--- src/rtl/axis_to_avs_bridge.sv ---
// Purpose: AXI4-Stream sink to Avalon-ST source bridge (SOP/EOP framing, empty, channel, error).
// Latency: a beat accepted on edge t is presented on the Avalon-ST outputs from edge t+1.
// Backpressure: 2-entry skid buffer; axis_tready is registered and drops once both entries are full.
module axis_to_avs_bridge #(
    parameter  int N       = 4,
    parameter  int I       = 1,
    localparam int EMPTY_W = ($clog2(N) > 0) ? $clog2(N) : 1
) (
    input  logic                 aclk,
    input  logic                 areset,
    input  logic                 axis_tvalid,
    output logic                 axis_tready,
    input  logic [8*N-1:0]       axis_tdata,
    input  logic [N-1:0]         axis_tkeep,
    input  logic                 axis_tlast,
    input  logic [I-1:0]         axis_tid,
    output logic                 avs_valid,
    input  logic                 avs_ready,
    output logic [8*N-1:0]       avs_data,
    output logic                 avs_startofpacket,
    output logic                 avs_endofpacket,
    output logic [EMPTY_W-1:0]   avs_empty,
    output logic [I-1:0]         avs_channel,
    output logic                 avs_error,
    output logic [15:0]          pkt_count
);

    // One fully formatted Avalon-ST beat, as stored in the skid buffer.
    typedef struct packed {
        logic [8*N-1:0]     data;
        logic               sop;
        logic               eop;
        logic [EMPTY_W-1:0] empty;
        logic [I-1:0]       channel;
        logic               error;
    } beat_t;

    localparam logic [N-1:0] KEEP_ONE = {{(N-1){1'b0}}, 1'b1};

    // head_q drives the outputs directly; skid_q holds the second beat while stalled.
    beat_t          head_q;
    beat_t          skid_q;
    beat_t          beat_in;
    logic [1:0]     count_q;
    logic [1:0]     count_d;
    logic           tready_q;
    logic           valid_q;
    logic           in_pkt_q;
    logic [I-1:0]   sop_tid_q;
    logic [15:0]    pkt_count_q;

    logic           accept;
    logic           deliver;

    logic [8*N-1:0] data_rev;
    logic [31:0]    keep_cnt;
    logic [31:0]    empty_full;
    logic [N-1:0]   keep_plus;
    logic           keep_all;
    logic           keep_zero;
    logic           keep_contig;
    logic           tid_err;

    assign accept  = axis_tvalid & tready_q;
    assign deliver = valid_q & avs_ready;

    // Byte 0 of the AXIS word becomes the first (most significant) Avalon symbol.
    always_comb begin
        data_rev = '0;
        for (int k = 0; k < N; k++) begin
            data_rev[8*(N-1-k) +: 8] = axis_tdata[8*k +: 8];
        end
    end

    // Count kept bytes to derive the number of unused symbols on the last beat.
    always_comb begin
        keep_cnt = '0;
        for (int k = 0; k < N; k++) begin
            keep_cnt = keep_cnt + 32'(axis_tkeep[k]);
        end
    end

    assign empty_full  = 32'(N) - keep_cnt;
    assign keep_all    = &axis_tkeep;
    assign keep_zero   = ~|axis_tkeep;
    assign keep_plus   = axis_tkeep + KEEP_ONE;
    // A mask of the form 0..01..1 has no bit in common with itself plus one.
    assign keep_contig = ((axis_tkeep & keep_plus) == '0);
    // Channel is checked against the tid latched on the packet's first beat.
    assign tid_err     = in_pkt_q & (axis_tid != sop_tid_q);

    // Build the outgoing beat from the current AXIS inputs and framing state.
    always_comb begin
        beat_in         = '0;
        beat_in.data    = data_rev;
        beat_in.sop     = ~in_pkt_q;
        beat_in.eop     = axis_tlast;
        beat_in.channel = axis_tid;
        if (axis_tlast && (N > 1)) begin
            beat_in.empty = empty_full[EMPTY_W-1:0];
        end
        beat_in.error   = keep_zero | ~keep_contig | (~axis_tlast & ~keep_all) | tid_err;
    end

    // Occupancy follows accept/deliver; simultaneous accept and deliver leaves it unchanged.
    always_comb begin
        count_d = count_q;
        case ({accept, deliver})
            2'b10:   count_d = count_q + 2'd1;
            2'b01:   count_d = count_q - 2'd1;
            default: count_d = count_q;
        endcase
    end

    // Skid buffer storage, occupancy and the registered handshake outputs.
    always_ff @(posedge aclk) begin
        if (areset) begin
            head_q   <= '0;
            skid_q   <= '0;
            count_q  <= 2'd0;
            tready_q <= 1'b0;
            valid_q  <= 1'b0;
        end else begin
            case (count_q)
                2'd0: begin
                    if (accept) head_q <= beat_in;
                end
                2'd1: begin
                    if (accept && deliver) begin
                        head_q <= beat_in;
                    end else if (accept) begin
                        skid_q <= beat_in;
                    end
                end
                2'd2: begin
                    if (deliver) head_q <= skid_q;
                end
                default: ;
            endcase
            count_q  <= count_d;
            tready_q <= (count_d != 2'd2);
            valid_q  <= (count_d != 2'd0);
        end
    end

    // Packet framing state: in_pkt and the tid of the current packet's first beat.
    always_ff @(posedge aclk) begin
        if (areset) begin
            in_pkt_q  <= 1'b0;
            sop_tid_q <= '0;
        end else if (accept) begin
            if (!in_pkt_q) sop_tid_q <= axis_tid;
            in_pkt_q <= ~axis_tlast;
        end
    end

    // Count packets as their last beat leaves downstream; wraps naturally.
    always_ff @(posedge aclk) begin
        if (areset) begin
            pkt_count_q <= 16'd0;
        end else if (deliver && head_q.eop) begin
            pkt_count_q <= pkt_count_q + 16'd1;
        end
    end

    assign axis_tready       = tready_q;
    assign avs_valid         = valid_q;
    assign avs_data          = head_q.data;
    assign avs_startofpacket = head_q.sop;
    assign avs_endofpacket   = head_q.eop;
    assign avs_empty         = head_q.empty;
    assign avs_channel       = head_q.channel;
    assign avs_error         = head_q.error;
    assign pkt_count         = pkt_count_q;

endmodule
--- config.mk ---
export PLATFORM = asap7
export DESIGN_NAME = axis_to_avs_bridge
export DESIGN_NICKNAME = d
export VERILOG_FILES = /design/src/rtl/axis_to_avs_bridge.sv
export SDC_FILE = /design/constraint.sdc
export NUM_CORES = 1
export LEC_CHECK = 0
export ABC_AREA = 0
export CAP_MARGIN = 20
export CORE_MARGIN = 2
export CORE_UTILIZATION = 55
export CORNER = BC
export CTS_CLUSTER_SIZE = 25
export DETAILED_ROUTE_END_ITERATION = 16
export DONT_BUFFER_PORTS = 1
export PLACE_DENSITY = 0.78
export REMOVE_ABC_BUFFERS = 1
export SYNTH_ARGS = -nofsm -noshare
export SYNTH_HDL_FRONTEND = slang
export SYNTH_SLANG_ARGS = --single-unit
--- constraint.sdc ---
# times in ps, capacitances in fF
create_clock -name aclk -period 320 [get_ports aclk]
set_input_delay 48 -clock aclk [delete_from_list [all_inputs] [get_ports aclk]]
set_output_delay 48 -clock aclk [all_outputs]
set_load 2 [all_outputs]
### Word-level counts from Yosys, hierarchy flattened

Cells that the tools add are included.

| storage, ports and cells | value |
|---|---|
| register bits after elaboration | 98 |
| input bits | 42 |
| output and inout port bits | 56 |
| word-level logic and storage cells | 66 |

| cells by class | value |
|---|---|
| add/sub/neg operators | 8 |
| equal/unequal tests | 9 |
| mux-type cells | 6 |
| bitwise operators | 13 |
| reductions and logical operators | 12 |

Operator list:

| operator | number |
|---|---|
| $mux 38 | 3 |
| $pmux 38 s3 | 1 |
| $add 16x1->16 const B | 1 |
| $ne 2x2->1 const B | 4 |
| $reduce_and 4->1 | 2 |
| $not 1->1 | 5 |
| $add 2x1->2 | 2 |
| $add 4x1->4 const B | 1 |
| $and 1x1->1 | 4 |
| $and 4x4->4 | 1 |
| $eq 2x1->1 const B | 2 |
| $eq 2x2->1 const B | 2 |
| $logic_not 4->1 | 1 |
| $pmux 2 s2 | 1 |
| $reduce_or 4->1 | 1 |
| $or 1x1->1 | 3 |
| $reduce_and 3->1 | 1 |
| $reduce_bool 3->1 | 1 |
| $add 1x1->2 | 1 |
| $add 2x1->2 const B | 1 |
| $logic_and 1x1->1 | 2 |
| $logic_not 2->1 | 1 |
| $mux 2 | 1 |
| $reduce_and 2->1 | 1 |
| other kinds (5) | 5 |

### Longest topological paths before layout

Gate-level depths: netlist of the first run.

| logic depth | value |
|---|---|
| word-level depth | 9 |
| mapped depth | 7 |
| gate-level depth less buffers | 6 |

### Worst setup path after synthesis of the first run

No wires, ideal clock.

| timing path | value |
|---|---|
| path type | reg-to-reg |
| start | register pkt_count_q[2] (netlist: pkt_count[2]) |
| end | register pkt_count_q[11] (netlist: pkt_count[11]) |
| library setup time | 15.2 ps |
| arrival | 177.2 ps |
| required time | 304.8 ps |
| slack | 127.6 ps |
| stages on the path, launching flop included | 6 |
| path buffers | 0 |
| period minus slack after synthesis | 192.4 ps |
| path through | DFFHQNx1 -> OR3x1 -> OR5x2 -> OR3x2 -> OAI21x1 -> AND3x2 |

| between the ends | value |
|---|---|
| word-level cells in the longest chain between the ends | 1 |

Ends and longest elaborated chain:

| item | line | source |
|---|---|---|
| start: declaration | 50 | `logic [15:0] pkt_count_q;` |
| start signal: assignment | 162 | `pkt_count_q <= pkt_count_q + 16'd1;` |
| $add 16x1->16 | 162 |  |

Every way passes these cells.
A chain may end at the register's enable or synchronous reset.

### Final worst setup path of the first run

| timing path | value |
|---|---|
| start | register valid_q (netlist: avs_valid) |
| end | register tready_q (netlist: axis_tready) |

| between the ends | value |
|---|---|
| word-level cells in the longest chain between the ends | 4 |
| elaborated cells between the ends (all ways) | 5 |
| those cells by class | 3 x eq/ne; 1 x mux; 1 x bitwise |

Ends and longest elaborated chain:

| item | line | source |
|---|---|---|
| start: declaration | 47 | `logic valid_q;` |
| start signal: assignment | 142 | `valid_q <= (count_d != 2'd0);` |
| $and 1x1->1 (*) | 65 | `assign deliver = valid_q & avs_ready;` |
| $eq 2x1->1 / $eq 2x2->1 (equally long branches) | 108 | `case ({accept, deliver})` |
| $pmux 2 s2 (*) | 108 |  |
| $ne 2x2->1 (*) | 141 | `tready_q <= (count_d != 2'd2);` |
| end signal: assignment | 141 |  |
| end: declaration | 46 | `logic tready_q;` |

Every way passes the cells marked *; elsewhere a longest branch is shown, timed or not.

==> run metrics, run 1 <==
wirelength, routed=roughly 1200 um; number of ports placed on the die boundary=~100; H-tree levels=3; post-route ant nets=0; number of pins exceeding their max-slew limit in the final report=0; leakage dissipation=roughly 44 nW; total setup violations reported at the end of the flow=0; number of fill cells in the layout=about 600; worst clock skew=around 3.1 ps; number of unique standard cell types used by synthesis=37; proportion of layout cells with a drive suffix above 1=about a third; number of instances in the synthesized netlist=around 510; 1st-pass router iterations=4; most frequently used flop master after synthesis=DFFHQNx1; slew at the pin closest to its max-slew limit=202 ps; vias in the first global route=3958; Fin. Hold Viols=0; vertical die dimension=~15 um; Worst slew margin=36.8%; first-pass GRT wire length=between 1500 and 2000 um; proportion of synthesized chip area in sequential cells=between 40% and 50%; buffers added on ports=0; Final Total Pwr=0.00132 W; ordered list of cells on the worst path=INVx2 -> AND2x2 -> OR4x2 -> BUFx6f -> OA211x2; delay of the slowest cell on the worst path=~67 ps; arrival time at the worst endpoint=between 300 and 400 ps; number of buffers added by the clock tree synthesis step=9; worst path setup slack after routing=about 57 ps; maximum number of pins on one net before global-route repair=78; setup_tns=0 ps; # resized after CTS=0; latest clock arrival within the worst-skew pair=roughly 49 ps; Startpoint Class=flop; number of cells on the critical path=5; aggregate global-route resource usage=about 6.5%; maximum clock path buffer count=2; Worst Hold Class=in2reg; ANT cells=0; buffer cell driving the clock tree root=BUFx4; initial standard-cell utilization of the core=between 50 and 60%; number of sinks driven by the clock tree=98; Routed wire per std cell=approximately 2.1 um; GRT overflow=0; fmax=about 3800 MHz; Avg Synthesized Cell Area=approximately 0.13 um2; maximum capacitance violations=0; area grow syn2layout=2.55%; footprint of the multi-input gates=32.2 um2; die outline area=approximately 230 um2; detailed-route vias per instance=roughly 7.3; maximum fanout along the worst path=77; FF+latch count, synth=slightly below 100; Cell Rows=40; total power per unit cell area=roughly 19000 mW/mm2; unrepaired setup endpoints after global routing=no; Worst path top cell family by delay=compound AO/OA/AOI/OAI gates; Yosys Warn Count=1; Clock Pin Slew Worst Setup and Hold Paths=between 20 and 25 ps; placement-stage worst setup slack=roughly 86 ps; worst hold stages=1; vias=roughly 4300; Sequential Area=~29 um2; Final nets=540; number of DRC markers after the initial detailed-route iteration=179; HPWL after detailed placement=between 800 and 900 um; cells on worst reg2reg path=5; share of flip-flops with an asynchronous set or reset=0%; CP max stage cell=OA211x2; crit path capture type=flop; count of buffer and inverter cells on the critical path=2; final worst path period share=between 80% and 90%; weighted congestion reported at the end of routability-driven placement=roughly 0.55; cell area after synthesis=around 67 um2; width of the die=between 15 and 20 um; critical path class=reg2reg; result of the run=finished clean; drt drc=0; clock period minus final worst setup slack=between 200 and 300 ps; Core Footprint=roughly 120 um2; peak supply drop=8.34 mV; clock tree from TritonCTS=built; WP data required=between 300 and 400 ps
layout by cell type (no fill, tap or decap), types with 3 or more instances in the layout:
master	instances
AOI211x1	3
OA211x2	79
XNOR2x2	7
INVx5	3
AND2x2	8
BUFx6f	4
AND3x1	13
NOR2x1	35
OAI21x1	5
NAND2x1	86
OR3x1	9
DFFHQNx1	98
INVx2	3
OA21x2	39
INVx1	66
BUFx4	9
OR4x1	3
cells by family after synthesis:
kind of cell               after synthesis  share of synthesized area [%]
DFF                                     98                           42.7
xor gates and xnor gates                 8                           1.92
and+or+nand+nor                        171                           23.3
buffers and inverters                  104                           9.30
adders and majority gates                1                          0.305
AOI/OAI and AO/OA                      132                           22.6
synthesized netlist by cell type, types with 3 or more instances:
master | instances | area (um2)
XNOR2x2 | 7 | 1.12
OAI21x1 | 5 | 0.583
BUFx2 | 18 | 1.31
AOI211x1 | 3 | 0.525
BUFx6f | 5 | 0.729
OA21x2 | 39 | 3.98
NAND2x1 | 86 | 7.52
OA211x2 | 79 | 9.21
BUFx4f | 3 | 0.350
OR4x1 | 4 | 0.408
NOR2x1 | 35 | 3.06
BUFx3 | 9 | 0.787
INVx1 | 67 | 2.93
DFFHQNx1 | 98 | 28.6
AND3x1 | 13 | 1.14
OR3x1 | 9 | 0.787
AND2x2 | 8 | 0.700
what timing repair did:
item                                   in CTS  in global routing
endpoints found under the hold margin       3                  0
hold buffers                                1                  0
setup endpoints to repair                   0                  0
setup buffers                               0                  0
area by class of cell:
class	count	share of cell area, %
clock buffer	11	1.78
sequential	98	41.6
inverter	69	4.46
multi-input combinational	312	46.9
tap	80	3.40
timing repair buffer	7	1.21
clock inverter	5	0.658
metrics by stage:
stage                     cell area, um2  utilization [%]  hold WS [ps]  std cells
final                               68.7             58.0          4.75        582
after global routing                68.7             58.0         0.809        582
after CTS                           68.7             58.0          3.15        582
after detailed placement            66.9             56.5          39.7        565
after global placement              66.9             56.5          39.3        565
after floorplan                     63.8                -          38.0        479
power breakdown:
part	internal (W)	switching [W]
clock network	0.000104	0.000164
registers	0.000580	0.0000579
logic	0.000202	0.000212
state kept, by name (all words and copies together) (netlist names):
register / count
skid_q: 38
avs_data: 32
avs_endofpacket: 1
avs_valid: 1
in_pkt_q: 1
avs_startofpacket: 1
avs_error: 1
axis_tready: 1
count_q: 2
sop_tid_q: 1
avs_channel: 1
pkt_count: 16
avs_empty: 2
final timing paths:
check	start	endpoint	slack [ps]
setup / recovery	avs_valid$_SDFF_PP0_	axis_tready$_SDFF_PP0_	57
setup reg to reg	avs_valid$_SDFF_PP0_	axis_tready$_SDFF_PP0_	57
hold / removal	axis_tdata[31]	skid_q[13]$_SDFFE_PP0P_	5
hold reg to reg	skid_q[3]$_SDFFE_PP0P_	skid_q[3]$_SDFFE_PP0P_	40
per-layer routing:
| layer | wire length [um] | part of all wire (%) | vias to the layer above | global-route usage [%] |
|---|---|---|---|---|
| M7 | 0 | 0 | - | 0 |
| M6 | 0 | 0 | 0 | 0 |
| M5 | 91 | 7.4 | 0 | 3.44 |
| M4 | 147 | 12 | 67 | 3.77 |
| M3 | 525 | 43 | 251 | 11.5 |
| M2 | 465 | 38 | 2258 | 13.6 |
| M1 | - | - | 1677 | - |
Power figures use the tool's default switching activity.
==> run 2: changes to the inputs <==
==> constraint.sdc (replaced) <==
# times in ps, capacitances in fF
create_clock -name aclk -period 270 [get_ports aclk]
set_input_delay 40.5 -clock aclk [delete_from_list [all_inputs] [get_ports aclk]]
set_output_delay 40.5 -clock aclk [all_outputs]
set_load 2 [all_outputs]
==> run 2 against run 1 <==
Effect of this change:
- total power grew 23%
- via count grew 5.4%
- hold slack gained 1.0 ps
- register-to-register slack lost 37 ps
- first-iteration DRC count shrank 26%
- clock skew grew 0.47 ps
- utilization grew 2.5 points
- sequential share of layout area shrank 1.7 points
- combinational power grew 19%
- routed wire length grew 5.2%
- critical endpoint is now skid_q[24]$_SDFFE_PP0P_
- largest power group unchanged
==> run metrics, run 2 (synthesized netlist as in run 1, its figures left out) <==
CP max stage cell=DFFHQNx1; clock tree from TritonCTS=built; Final nets=576; proportion of power drawn by flip-flops and latches=between 40% and 50%; crit path capture type=flop; number of sinks driven by the clock tree=98; Fin. Hold Viols=0; critical path class=reg2reg; slew at the pin closest to its max-slew limit=approximately 170 ps; power share of the combinational group=30.5%; final worst path period share=approximately 90%; ANT cells=0; number of pins exceeding their max-slew limit in the final report=0; Worst slew margin=45.8%; result of the run=finished clean; arrival time at the worst endpoint=289 ps; placement-stage worst setup slack=a little over 50 ps; most used cells in the layout excluding fill and tap cells=DFFHQNx1, NAND2x1, OA211x2; number of fill cells in the layout=between 500 and 600; H-tree levels=3; post-route ant nets=0; leakage dissipation=approximately 46 nW; GRT overflow=0; unrepaired setup endpoints after global routing=no; vias=between 4000 and 5000; drt drc=0; maximum fanout along the worst path=77; Worst Hold Class=in2reg; die outline area=~230 um2; # resized after CTS=0; peak supply drop=about 10 mV; startpoint of the lowest-slack register-to-register path=avs_valid$_SDFF_PP0_; Worst path top cell family by delay=simple AND/OR/NAND/NOR gates; vertical die dimension=approximately 15 um; internal power consumption=~0.0011 W; HPWL after detailed placement=about 860 um; wirelength, routed=1290 um; delay of the slowest cell on the worst path=48 ps; Routed wire per std cell=2.10 um; total power per unit cell area=22600 mW/mm2; number of ports placed on the die boundary=98; WP data required=about 310 ps; Net Sw Power=approximately 0.0005 W; maximum capacitance violations=0; weighted congestion reported at the end of routability-driven placement=approximately 0.57; detailed-route vias per instance=roughly 7.3; total setup violations reported at the end of the flow=0; Core Footprint=~120 um2; proportion of layout cells with a drive suffix above 1=a little under 40%; 1st-pass router iterations=4; area grow syn2layout=7.01%; buffers added on ports=0; aggregate global-route resource usage=around 6.8%; fmax=4000 MHz; latest clock arrival within the worst-skew pair=~50 ps; width of the die=about 15 um; Hold Worst Slack=roughly 5.7 ps; Hold Startpoint=axis_tlast; most common cell after layout, fill and taps aside=DFFHQNx1; Final Total Pwr=about 0.0016 W; first-pass GRT wire length=just over 2000 um; Worst setup startpoint=avs_valid$_SDFF_PP0_; buffer cell driving the clock tree root=BUFx4; number of DRC markers after the initial detailed-route iteration=~130; proportion of power drawn by the clock network=roughly 23%; Clock Pin Slew Worst Setup and Hold Paths=roughly 21 ps; switch share=between 30% and 40%; Cell Rows=40; worst clock skew=between 3 and 4 ps; number of buffers added by the clock tree synthesis step=9; initial standard-cell utilization of the core=a little under three fifths; vias in the first global route=4154; Startpoint Class=flop; count of buffer and inverter cells on the critical path=2; flip-flop count of the largest register, all copies and words added=38; ordered list of cells on the worst path=INVx2 -> AND2x2 -> OR4x2 -> BUFx6f -> NAND2x1 -> OA211x2; maximum number of pins on one net before global-route repair=approximately 80; worst path setup slack after routing=20.0 ps; setup fix buffers added after clock tree synthesis=0; clock period minus final worst setup slack=around 250 ps; maximum clock path buffer count=2; Reg with most FFs=skid_q
[run 2: cell types whose count changed in the layout (fill, tap and decap cells not counted), sizes merged]
cell / change
BUF: +40
INV: -5
[run 2: worst reg2reg max path, stage by stage, from the launching register on]
cell and delay (ps):
DFFHQNx1 48, INVx2 14, AND2x2 23, OR4x2 32
BUFx6f 26, NAND2x1 76, OA211x2 23
[run 2: cell type report]
type                    instances  area [um2]  share of cell area [%]
repair buffers                 43        3.46                    4.82
flip-flops and latches         98        28.6                    39.9
multi-input cells             312        32.2                    44.9
inverters                      69        3.06                    4.27
clock buffers                  15        2.04                    2.85
well taps                      80        2.33                    3.26
[run 2: repair_timing]
action	in CTS	in global routing
endpoints found under the setup margin	0	0
endpoints found under the hold margin	38	0
hold buffers	37	0
[run 2: final timing paths]
path / endpoint / slack (ps) / depth (start not counted)
max: skid_q[24]$_SDFFE_PP0P_ / 20 / 6
min: skid_q[2]$_SDFFE_PP0P_ / 6 / 2
max reg2reg: skid_q[24]$_SDFFE_PP0P_ / 20 / 6
min reg2reg: avs_empty[1]$_SDFFE_PP0P_ / 40 / 1
[run 2: layer usage]
layer,GRT usage (%),up-vias,wire (um)
M5,3.26,0,84
M2,14.5,2418,491
M6,0,0,0
M1,-,1748,-
M3,12.6,249,576
M4,3.29,67,141
M7,0,-,0
[run 2: power by group through the flow]
stage | Clock [W] | Sequential (W) | Combinational (W)
2_1_floorplan | 0 | 0.000772 | 0.000456
3_3_place_gp | 0 | 0.000778 | 0.000470
3_5_place_dp | 0 | 0.000778 | 0.000476
4_1_cts | 0.000371 | 0.000756 | 0.000492
5_1_grt | 0.000386 | 0.000761 | 0.000518
6_report | 0.000369 | 0.000756 | 0.000493
[run 2: stage by stage]
stage	TNS (ps)	utilization, %	std cells	cell area [um2]
detailed placement	0	56.5	565	66.9
global placement	0	56.5	565	66.9
finish	0	60.5	617	71.7
CTS	0	60.5	617	71.7
floorplan	-6853	-	479	63.8
global route	0	60.5	617	71.7
==> run 3: changes to the inputs <==
--- a/config.mk
+++ b/config.mk
@@ -14,6 +14,7 @@
 export DETAILED_ROUTE_END_ITERATION = 16
 export DONT_BUFFER_PORTS = 1
 export PLACE_DENSITY = 0.78
+export RECOVER_POWER = 100
 export REMOVE_ABC_BUFFERS = 1
 export SYNTH_ARGS = -nofsm -noshare
 export SYNTH_HDL_FRONTEND = slang
==> run 3 against run 2 <==
Effect of this change:
- largest cell class unchanged
- final cell count did not move
- setup slack got worse by 8.0 ps
- sequential share of layout area about the same
- total power hardly changed
- sequential cell count unchanged
- via count rose by 0.42%
- fmax is 3.1% lower
- design area barely moved
==> run metrics, run 3 (synthesized netlist as in run 1, its figures left out) <==
result of the run=finished clean; GRT overflow=0; initial standard-cell utilization of the core=56.6%; drt drc=0; maximum fanout along the worst path=between 70 and 80; Worst path top cell family by delay=simple AND/OR/NAND/NOR gates; clock tree from TritonCTS=built; most common cell after layout, fill and taps aside=DFFHQNx1; number of ports placed on the die boundary=slightly below 100; proportion of layout cells with a drive suffix above 1=38.0%; leakage dissipation=approximately 46 nW; Net Sw Power=0.000499 W; Cell Rows=40; routed length on M2=491 um; total power per unit cell area=approximately 23000 mW/mm2; vias in the first global route=about 4200; worst clock skew=about 3.6 ps; latest clock arrival within the worst-skew pair=around 50 ps; critical path class=reg2reg; Worst slew margin=between 40 and 50%; H-tree levels=3; M3 wire length=a little under 600 um; delay of the slowest cell on the worst path=46 ps; crit path capture type=flop; buffers added on ports=0; number of cells on the critical path=6; number of buffers added by the clock tree synthesis step=9; worst hold stages=2; proportion of power drawn by flip-flops and latches=46.7%; cells on worst reg2reg path=6; Routed wire per std cell=approximately 2.1 um; switch share=between 30% and 40%; CP max stage cell=DFFHQNx1; M4 routed wirelength=141 um; arrival time at the worst endpoint=roughly 300 ps; internal power consumption=0.00112 W; ANT cells=0; die outline area=about 230 um2; 1st-pass router iterations=4; width of the die=between 15 and 20 um; Final nets=around 580; area grow syn2layout=6.92%; Final Total Pwr=0.00162 W; startpoint of the lowest-slack register-to-register path=avs_valid$_SDFF_PP0_; post-route ant nets=0; Hold Startpoint=axis_tlast; wirelength, routed=about 1300 um; number of sinks driven by the clock tree=just under 100; detailed-route vias per instance=7.29; vertical die dimension=~15 um; number of fill cells in the layout=slightly below 600; fmax=between 3000 and 4000 MHz; footprint of the multi-input gates=about 32 um2; flip-flop count of the largest register, all copies and words added=38; Fin. Hold Viols=0; maximum clock path buffer count=2; ordered list of cells on the worst path=INVx1 -> AND2x2 -> OR4x2 -> BUFx6f -> NAND2x1 -> OA211x2; WP data required=a little over 300 ps; vias=4501; number of pins exceeding their max-slew limit in the final report=0; total setup violations reported at the end of the flow=0; maximum number of pins on one net before global-route repair=78; slew at the pin closest to its max-slew limit=176 ps; # resized after CTS=0; Final Instance Count excl. Fillers=around 620; Sequential Area=28.6 um2; peak supply drop=between 10 and 15 mV; buffer cell driving the clock tree root=BUFx4; maximum capacitance violations=0; first-pass GRT wire length=about 2000 um; proportion of power drawn by the clock network=22.8%; unrepaired setup endpoints after global routing=no; final worst path period share=a little over nine tenths; clock period minus final worst setup slack=258 ps; Worst setup startpoint=avs_valid$_SDFF_PP0_; setup fix buffers added after clock tree synthesis=0; Startpoint Class=flop; Clock Pin Slew Worst Setup and Hold Paths=around 21 ps; weighted congestion reported at the end of routability-driven placement=~0.57; HPWL after detailed placement=between 800 and 900 um; aggregate global-route resource usage=under 10%; Worst Hold Class=in2reg; Reg with most FFs=skid_q; most used cells in the layout excluding fill and tap cells=DFFHQNx1, NAND2x1, OA211x2; number of hold-repair buffers added at the cts stage=37; number of DRC markers after the initial detailed-route iteration=130; count of buffer and inverter cells on the critical path=2; Core Footprint=approximately 120 um2; power share of the combinational group=30.5%; Cells after DPL=between 500 and 600
==> run 3: cell type report <==
cell class              instances  area share, %
multi-input cells             312           44.9
flip-flops and latches         98           39.9
repair buffers                 43           4.81
inverters                      69           4.24
well taps                      80           3.26
clock buffers                  15           2.85
==> run 3: final timing paths <==
kind / endpoint / slack, ps
max reg2reg: skid_q[24]$_SDFFE_PP0P_ / 12
min reg2reg: avs_empty[1]$_SDFFE_PP0P_ / 40
max: skid_q[24]$_SDFFE_PP0P_ / 12
min: skid_q[2]$_SDFFE_PP0P_ / 6
==> run 3: per-stage QoR <==
step | TNS, ps | utilization [%] | worst slack, ps | hold WS (ps) | cell area [um2]
after detailed placement | 0 | 56.5 | 51.8 | 36.5 | 66.9
after CTS | 0 | 60.5 | 54.1 | 3.14 | 71.7
after global placement | 0 | 56.5 | 55.5 | 36.7 | 66.9
after floorplan | -6853 | - | -122 | 35.8 | 63.8
final | 0 | 60.5 | 12.0 | 5.69 | 71.6
after global routing | 0 | 60.5 | 13.0 | 2.93 | 71.6
==> run 3: power groups by stage <==
stage | Combinational [W] | Clock [W] | Sequential, W
after floorplan | 0.000456 | 0 | 0.000772
after global placement | 0.000470 | 0 | 0.000778
after detailed placement | 0.000476 | 0 | 0.000778
after CTS | 0.000492 | 0.000371 | 0.000756
after global routing | 0.000518 | 0.000386 | 0.000760
final | 0.000493 | 0.000369 | 0.000755
==> run 3: per-layer routing <==
metal | global-route usage, % | part of all wire, %
M2 | 14.5 | 38
M3 | 12.6 | 45
M4 | 3.29 | 11
M5 | 3.26 | 6.6
M6 | 0 | 0
M7 | 0 | 0
